==> src/rtl/imem_pipe.sv <==
// Instruction memory with byte-enable writes, a pipelined fetch port of configurable
// latency with out-of-range error reporting, and a one-word-per-cycle clear sequencer.
module imem_pipe #(
    parameter int unsigned WIDTH    = 32,
    parameter int unsigned DEPTH    = 64,
    parameter int unsigned ADDR_W   = 8,
    parameter int unsigned READ_LAT = 1
) (
    input  logic                  clk,
    input  logic                  rst_n,
    input  logic                  i_req,
    input  logic [ADDR_W-1:0]     i_addr,
    output logic [WIDTH-1:0]      i_data,
    output logic                  i_valid,
    output logic                  i_err,
    input  logic                  wre,
    input  logic [ADDR_W-1:0]     wr_addr,
    input  logic [WIDTH-1:0]      wr_data,
    input  logic [WIDTH/8-1:0]    wr_be,
    input  logic                  clr_start,
    output logic                  busy
);

    localparam int unsigned NB       = WIDTH / 8;
    localparam int unsigned IDX_W    = (DEPTH > 1) ? $clog2(DEPTH) : 1;
    localparam logic [ADDR_W:0]    DEPTH_X  = (ADDR_W + 1)'(DEPTH);
    localparam logic [IDX_W-1:0]   LAST_IDX = IDX_W'(DEPTH - 1);

    typedef enum logic {
        IDLE,
        CLEAR
    } state_e;

    logic [WIDTH-1:0] mem_q [DEPTH];

    state_e           state_q, state_d;
    logic [IDX_W-1:0] cnt_q, cnt_d;
    logic             busy_q, busy_d;

    logic [READ_LAT-1:0] vld_q, vld_d;
    logic [READ_LAT-1:0] err_q, err_d;
    logic [WIDTH-1:0]    dat_q [READ_LAT];
    logic [WIDTH-1:0]    dat_d [READ_LAT];

    logic [IDX_W-1:0] wr_idx_c, rd_idx_c;
    logic             wr_ok_c, clr_we_c, rd_acc_c, rd_oob_c;
    logic [WIDTH-1:0] wr_old_c, wr_merged_c, rd_word_c;

    // Address decode and byte-lane merge for the write port
    always_comb begin
        wr_idx_c = wr_addr[IDX_W-1:0];
        rd_idx_c = i_addr[IDX_W-1:0];
        clr_we_c = (state_q == CLEAR);
        wr_ok_c  = wre && (state_q == IDLE) && ({1'b0, wr_addr} < DEPTH_X);
        rd_acc_c = i_req && (state_q == IDLE);
        rd_oob_c = ({1'b0, i_addr} >= DEPTH_X);
        wr_old_c = mem_q[wr_idx_c];
        wr_merged_c = wr_old_c;
        for (int b = 0; b < NB; b++) begin
            if (wr_be[b]) begin
                wr_merged_c[8*b +: 8] = wr_data[8*b +: 8];
            end
        end
        // Write-first: a same-edge write to the fetched word is forwarded
        rd_word_c = mem_q[rd_idx_c];
        if (wr_ok_c && (wr_addr == i_addr)) begin
            rd_word_c = wr_merged_c;
        end
    end

    // Clear sequencer next state
    always_comb begin
        state_d = state_q;
        cnt_d   = cnt_q;
        case (state_q)
            IDLE: begin
                if (clr_start) begin
                    state_d = CLEAR;
                    cnt_d   = '0;
                end
            end
            CLEAR: begin
                cnt_d = cnt_q + 1'b1;
                if (cnt_q == LAST_IDX) begin
                    state_d = IDLE;
                    cnt_d   = '0;
                end
            end
            default: begin
                state_d = IDLE;
                cnt_d   = '0;
            end
        endcase
        busy_d = (state_d == CLEAR);
    end

    // Read pipeline: stage 0 captures the fetch, later stages shift it along
    always_comb begin
        vld_d    = '0;
        err_d    = '0;
        vld_d[0] = rd_acc_c;
        err_d[0] = rd_acc_c && rd_oob_c;
        dat_d[0] = (rd_acc_c && !rd_oob_c) ? rd_word_c : '0;
        for (int i = 1; i < READ_LAT; i++) begin
            vld_d[i] = vld_q[i-1];
            err_d[i] = err_q[i-1];
            dat_d[i] = dat_q[i-1];
        end
    end

    always_ff @(posedge clk or negedge rst_n) begin
        if (!rst_n) begin
            state_q <= IDLE;
            cnt_q   <= '0;
            busy_q  <= 1'b0;
            vld_q   <= '0;
            err_q   <= '0;
            for (int i = 0; i < READ_LAT; i++) begin
                dat_q[i] <= '0;
            end
        end else begin
            state_q <= state_d;
            cnt_q   <= cnt_d;
            busy_q  <= busy_d;
            vld_q   <= vld_d;
            err_q   <= err_d;
            for (int i = 0; i < READ_LAT; i++) begin
                dat_q[i] <= dat_d[i];
            end
        end
    end

    // Storage array is deliberately not reset
    always_ff @(posedge clk) begin
        if (clr_we_c) begin
            mem_q[cnt_q] <= '0;
        end else if (wr_ok_c) begin
            mem_q[wr_idx_c] <= wr_merged_c;
        end
    end

    assign i_valid = vld_q[READ_LAT-1];
    assign i_err   = err_q[READ_LAT-1];
    assign i_data  = dat_q[READ_LAT-1];
    assign busy    = busy_q;

endmodule

==> config.mk <==
export PLATFORM = ihp-sg13g2
export DESIGN_NAME = imem_pipe
export DESIGN_NICKNAME = d
export VERILOG_FILES = /design/src/rtl/imem_pipe.sv
export SDC_FILE = /design/constraint.sdc
export NUM_CORES = 2
export LEC_CHECK = 0
export BUFFER_PORTS_ARGS = -buffer_cell sg13g2_buf_1
export CORE_MARGIN = 20
export CORE_UTILIZATION = 63
export CTS_CLUSTER_DIAMETER = 200
export DETAILED_ROUTE_END_ITERATION = 10
export GPL_TIMING_DRIVEN = 1
export PLACE_DENSITY = 0.86
export REMOVE_ABC_BUFFERS = 1
export SLEW_MARGIN = 20
export SYNTH_ARGS = -nofsm -noshare
export SYNTH_HDL_FRONTEND = slang
export SYNTH_SLANG_ARGS = --single-unit
==> constraint.sdc <==
create_clock -name clk -period 2.5 [get_ports clk]
set_input_delay 0.5 -clock clk [delete_from_list [all_inputs] [get_ports clk]]
set_output_delay 0.5 -clock clk [all_outputs]
set_load 0.005 [all_outputs]
==> flow_summary.html <==
<table>
<tr><th>Metric</th><th>Value</th></tr>
<tr><th colspan="2">STA</th></tr>
<tr><td>Final Max Slew Viols</td><td>0</td></tr>
<tr><td>Final worst setup slack</td><td>-0.129 ns</td></tr>
<tr><td>Number of endpoints failing setup at the final stage</td><td>60</td></tr>
<tr><td>Transition time at the pin with the least slew margin</td><td>0.642 ns</td></tr>
<tr><td>Max Clk Rate</td><td>380 MHz</td></tr>
<tr><td>Max-fanout violation count</td><td>2</td></tr>
<tr><td>Slew margin rel.</td><td>74.4%</td></tr>
<tr><td>Fin. Hold Viols</td><td>0</td></tr>
<tr><td>Fin crit period</td><td>2.63 ns</td></tr>
<tr><td>Final worst-path cycle share</td><td>105%</td></tr>
<tr><td>Fin Clk Skew</td><td>0.0221 ns</td></tr>
<tr><th colspan="2">Yosys</th></tr>
<tr><td>Synthesis warning total</td><td>1</td></tr>
<tr><td>Mapped cell area</td><td>212000 µm²</td></tr>
<tr><td>Cell types occupying the most area after synthesis</td><td>sg13g2_dfrbpq_1 48%, sg13g2_mux4_1 19%, sg13g2_mux2_1 7.8%, sg13g2_o21ai_1 6.8%, sg13g2_nand2_1 5.5%</td></tr>
<tr><td>Distinct cells, synth</td><td>38</td></tr>
<tr><td>Post-synth top area share</td><td>48.2%</td></tr>
<tr><td>Sequential-to-total area share from yosys stat</td><td>48.2%</td></tr>
<tr><td>Cell type with the largest total area after synthesis</td><td>sg13g2_dfrbpq_1</td></tr>
<tr><td>Total of flip-flops plus latches after synthesis</td><td>2089</td></tr>
<tr><td>Syn avg cell area</td><td>22.5 µm²</td></tr>
<tr><td>Gate count after technology mapping</td><td>9424</td></tr>
<tr><th colspan="2">Critical path</th></tr>
<tr><td>Arrival time at the worst endpoint</td><td>2.90 ns</td></tr>
<tr><td>Startpoint type of the worst setup path</td><td>primary input</td></tr>
<tr><td>Maximum fanout count along the critical path</td><td>8</td></tr>
<tr><td>Critical path start-end classification</td><td>in2reg</td></tr>
<tr><td>Req. time, crit path</td><td>2.77 ns</td></tr>
<tr><td>Length in cells of the worst reg-to-reg path</td><td>13</td></tr>
<tr><td>Critical Path End Type</td><td>flop</td></tr>
<tr><th colspan="2">Clocking</th></tr>
<tr><td>Post-CTS Hold Buffers</td><td>0</td></tr>
<tr><td>Max Buffers Root-to-Sink</td><td>4</td></tr>
<tr><td>Cts bufs inserted</td><td>343</td></tr>
<tr><td>Register clock-pin slew on the reported worst setup and hold paths</td><td>0.03 ns</td></tr>
<tr><td>TritonCTS sink count</td><td>2089</td></tr>
<tr><td>Number of H-tree levels</td><td>6</td></tr>
<tr><td>Clock Tree Root</td><td>sg13g2_buf_16</td></tr>
<tr><td>TritonCTS clock tree</td><td>done</td></tr>
<tr><td>Clock insertion delay at the later pin of the skew report</td><td>0.47 ns</td></tr>
<tr><th colspan="2">Drt</th></tr>
<tr><td>Total iterations of the first detailed-routing run</td><td>6</td></tr>
<tr><td>Routed vias</td><td>109000</td></tr>
<tr><td>Detailed-route wire length per cell</td><td>55.5 µm</td></tr>
<tr><td>DR WL Metal4</td><td>152 mm</td></tr>
<tr><td>DRC viols</td><td>0</td></tr>
<tr><td>Routed Metal3 length</td><td>273 mm</td></tr>
<tr><td>Number of violations reported at the end of detailed-routing iteration 0</td><td>16300</td></tr>
<tr><td>Drt total wl</td><td>726 mm</td></tr>
<tr><td>Via density per instance</td><td>8.34</td></tr>
<tr><td>Wire length on Metal2</td><td>288 mm</td></tr>
<tr><td>Antenna-violating nets left</td><td>0</td></tr>
<tr><th colspan="2">Worst hold path</th></tr>
<tr><td>Number of stages on the worst hold path</td><td>3</td></tr>
<tr><td>Path class of the lowest-slack min-delay path</td><td>in2reg</td></tr>
<tr><th colspan="2">Power</th></tr>
<tr><td>Part of the total power dissipated in combinational logic</td><td>11.7%</td></tr>
<tr><td>Switching portion of total power</td><td>19.4%</td></tr>
<tr><td>Power share of the clock group</td><td>36.7%</td></tr>
<tr><td>Cell internal pwr</td><td>71400 µW</td></tr>
<tr><td>Power density relative to cell area</td><td>340 nW/µm²</td></tr>
<tr><td>Worst-case vdd ir drop</td><td>19.6 mV</td></tr>
<tr><td>Total leakage power</td><td>7.19 µW</td></tr>
<tr><td>Sw power</td><td>17200 µW</td></tr>
<tr><td>Sequential Power Share</td><td>51.6%</td></tr>
<tr><th colspan="2">Place</th></tr>
<tr><td>Global placer's final weighted congestion</td><td>0.597</td></tr>
<tr><td>IO buf count</td><td>91</td></tr>
<tr><td>Cell Area, Placed</td><td>244000 µm²</td></tr>
<tr><td>Post-DP HPWL</td><td>488 mm</td></tr>
<tr><td>Number of placed instances with taps included</td><td>12700</td></tr>
<tr><td>Pre-CTS setup slack</td><td>-0.472 ns</td></tr>
<tr><th colspan="2">Floorplan</th></tr>
<tr><td>Die outline area</td><td>385000 µm²</td></tr>
<tr><td>Chip width</td><td>621 µm</td></tr>
<tr><td>Height of the die</td><td>621 µm</td></tr>
<tr><td>Initial Utilization</td><td>63.7%</td></tr>
<tr><td>Number of tap cells added at floorplan</td><td>0</td></tr>
<tr><td>Number of standard-cell rows in the floorplan</td><td>152</td></tr>
<tr><td>Core footprint</td><td>333000 µm²</td></tr>
<tr><td>Ports placed on the boundary</td><td>92</td></tr>
<tr><th colspan="2">Global route</th></tr>
<tr><td>Via count of the first global-routing pass</td><td>101000</td></tr>
<tr><td>Number of antenna violations at the first check in global routing</td><td>5</td></tr>
<tr><td>Overflow left after global routing</td><td>0</td></tr>
<tr><td>Largest net degree at the start of global routing</td><td>17</td></tr>
<tr><td>Total Routing Usage GR</td><td>23.1%</td></tr>
<tr><td>Global-route wire length before repair</td><td>992 mm</td></tr>
<tr><th colspan="2">Cells and area</th></tr>
<tr><td>Filler-free cell count of the finished design</td><td>13100</td></tr>
<tr><td>Top library cells by usage in the layout, fill and taps aside</td><td>2089 x sg13g2_dfrbpq_1, 2048 x sg13g2_tiehi, 1619 x sg13g2_nand2_1</td></tr>
<tr><td>Final Cell Area</td><td>260000 µm²</td></tr>
<tr><td>Share of post-route cells with drive strength above 1</td><td>15.1%</td></tr>
<tr><td>Final net count</td><td>13100</td></tr>
<tr><td>Filler cell count in the final layout</td><td>9879</td></tr>
<tr><td>Layout-stage area growth over the synthesis result</td><td>22.6%</td></tr>
<tr><td>Most frequent standard cell in the layout excluding fill and tap cells</td><td>sg13g2_dfrbpq_1</td></tr>
<tr><th colspan="2">Status</th></tr>
<tr><td>Result of the run</td><td>finished with violations</td></tr>
<tr><td>Violations in the final reports</td><td>max-fanout violations, negative setup slack</td></tr>
<tr><th colspan="2">Flow run</th></tr>
<tr><td>Max-cap violation count</td><td>0</td></tr>
</table>
==> layer usage <==
metal,track usage (%),up-vias,part of all wire (%)
Metal3,31.8,13300,38
Metal5,0.693,-,1.9
Metal1,-,42600,-
Metal2,52.0,51900,40
Metal4,11.0,1271,21
==> repair_timing <==
action | 4_1_cts | 5_1_grt
gates resized for setup | 0 | 6
setup buffers | 0 | 1
endpoints found under the setup margin | 0 | 105
==> worst max-delay path, cell delays in order <==
cell and delay, ns:
sg13g2_buf_1 0.07, sg13g2_buf_8 0.12, sg13g2_buf_4 0.19, sg13g2_and2_1 0.27, sg13g2_nand2_1 0.34, sg13g2_o21ai_1 0.27, sg13g2_buf_1 0.26, sg13g2_nand2_1 0.29
sg13g2_buf_4 0.19, sg13g2_buf_8 0.12, sg13g2_o21ai_1 0.25
==> power groups by stage <==
| stage | Sequential, µW | Clock, µW | Combinational, µW |
|---|---|---|---|
| finish | 45700 | 32500 | 10400 |
| CTS | 45700 | 31900 | 9800 |
| floorplan | 46000 | 0 | 4030 |
| detailed placement | 46100 | 0 | 9550 |
| global placement | 46000 | 0 | 9370 |
| global route | 45700 | 33100 | 10500 |
==> cell usage after synthesis, drive strengths merged <==
master and count:
and3 2, nand4 19, and2 53, a21oi 84, a22oi 77, o21ai 1585, nand2b 154, or4 9
nor2 147, a21o 31, or2 15, xnor2 10, nand3 155, dfrbpq 2089, mux2 917, nand2 1622
nor2b 31, or3 14, mux4 1061, a221oi 81, tiehi 1, nor3 47, nand3b 5, nor4 17
and4 2, buf 1170, inv 26
==> through the flow <==
stage | hold WS [ns] | util, % | total power [µW] | setup TNS (ns)
after global routing | 0.156 | 78.1 | 89200 | -0.0972
after global placement | 0.280 | 73.1 | 55400 | -404.35
after floorplan | 0.270 | - | 50000 | -3362.50
after detailed placement | 0.287 | 73.1 | 55600 | -531.75
final | 0.284 | 78.1 | 88600 | -1.73
after CTS | 0.150 | 78.1 | 87400 | 0
==> flip-flops by register name, summed over array words and instances, names as in the netlist <==
signal and count:
mem_q 2048, i_data 32, cnt_q 6, busy 1, i_err 1, i_valid 1
==> cell type report <==
class	instances	area, µm²	share of cell area (%)
antenna	13	70.8	0.0272
inverter	26	147	0.0564
clock inverter	1	5.44	0.00209
clock buffer	362	16400	6.31
timing repair buffer	2407	33900	13.0
multi-input combinational	6138	92700	35.6
tie	2048	14900	5.71
sequential	2089	102000	39.3
==> worst paths after layout <==
path                               startpoint            end  slack (ns)
worst max register to register           busy   mem_q[5][14]        0.12
worst max-delay path               wr_addr[3]  mem_q[45][24]       -0.13
worst min-delay path                    i_req        i_valid        0.28
worst min register to register  mem_q[19][12]  mem_q[19][12]        0.29
min in group asynchronous               rst_n     i_data[11]        0.58
max in group asynchronous               rst_n        i_valid        1.27
==> cells by family (layout without fill, tap and decap cells) <==
group	Yosys count	in the layout	synth area share (%)
other cells	1	2061	0.00342
simple gates	2292	2292	8.41
buf+inv	1196	2796	8.20
compound gates	1858	1858	8.27
mux	1978	1978	26.9
xor+xnor	10	10	0.0683
flops	2089	2089	48.2
Note: power is estimated with default switching activity, not from simulation.
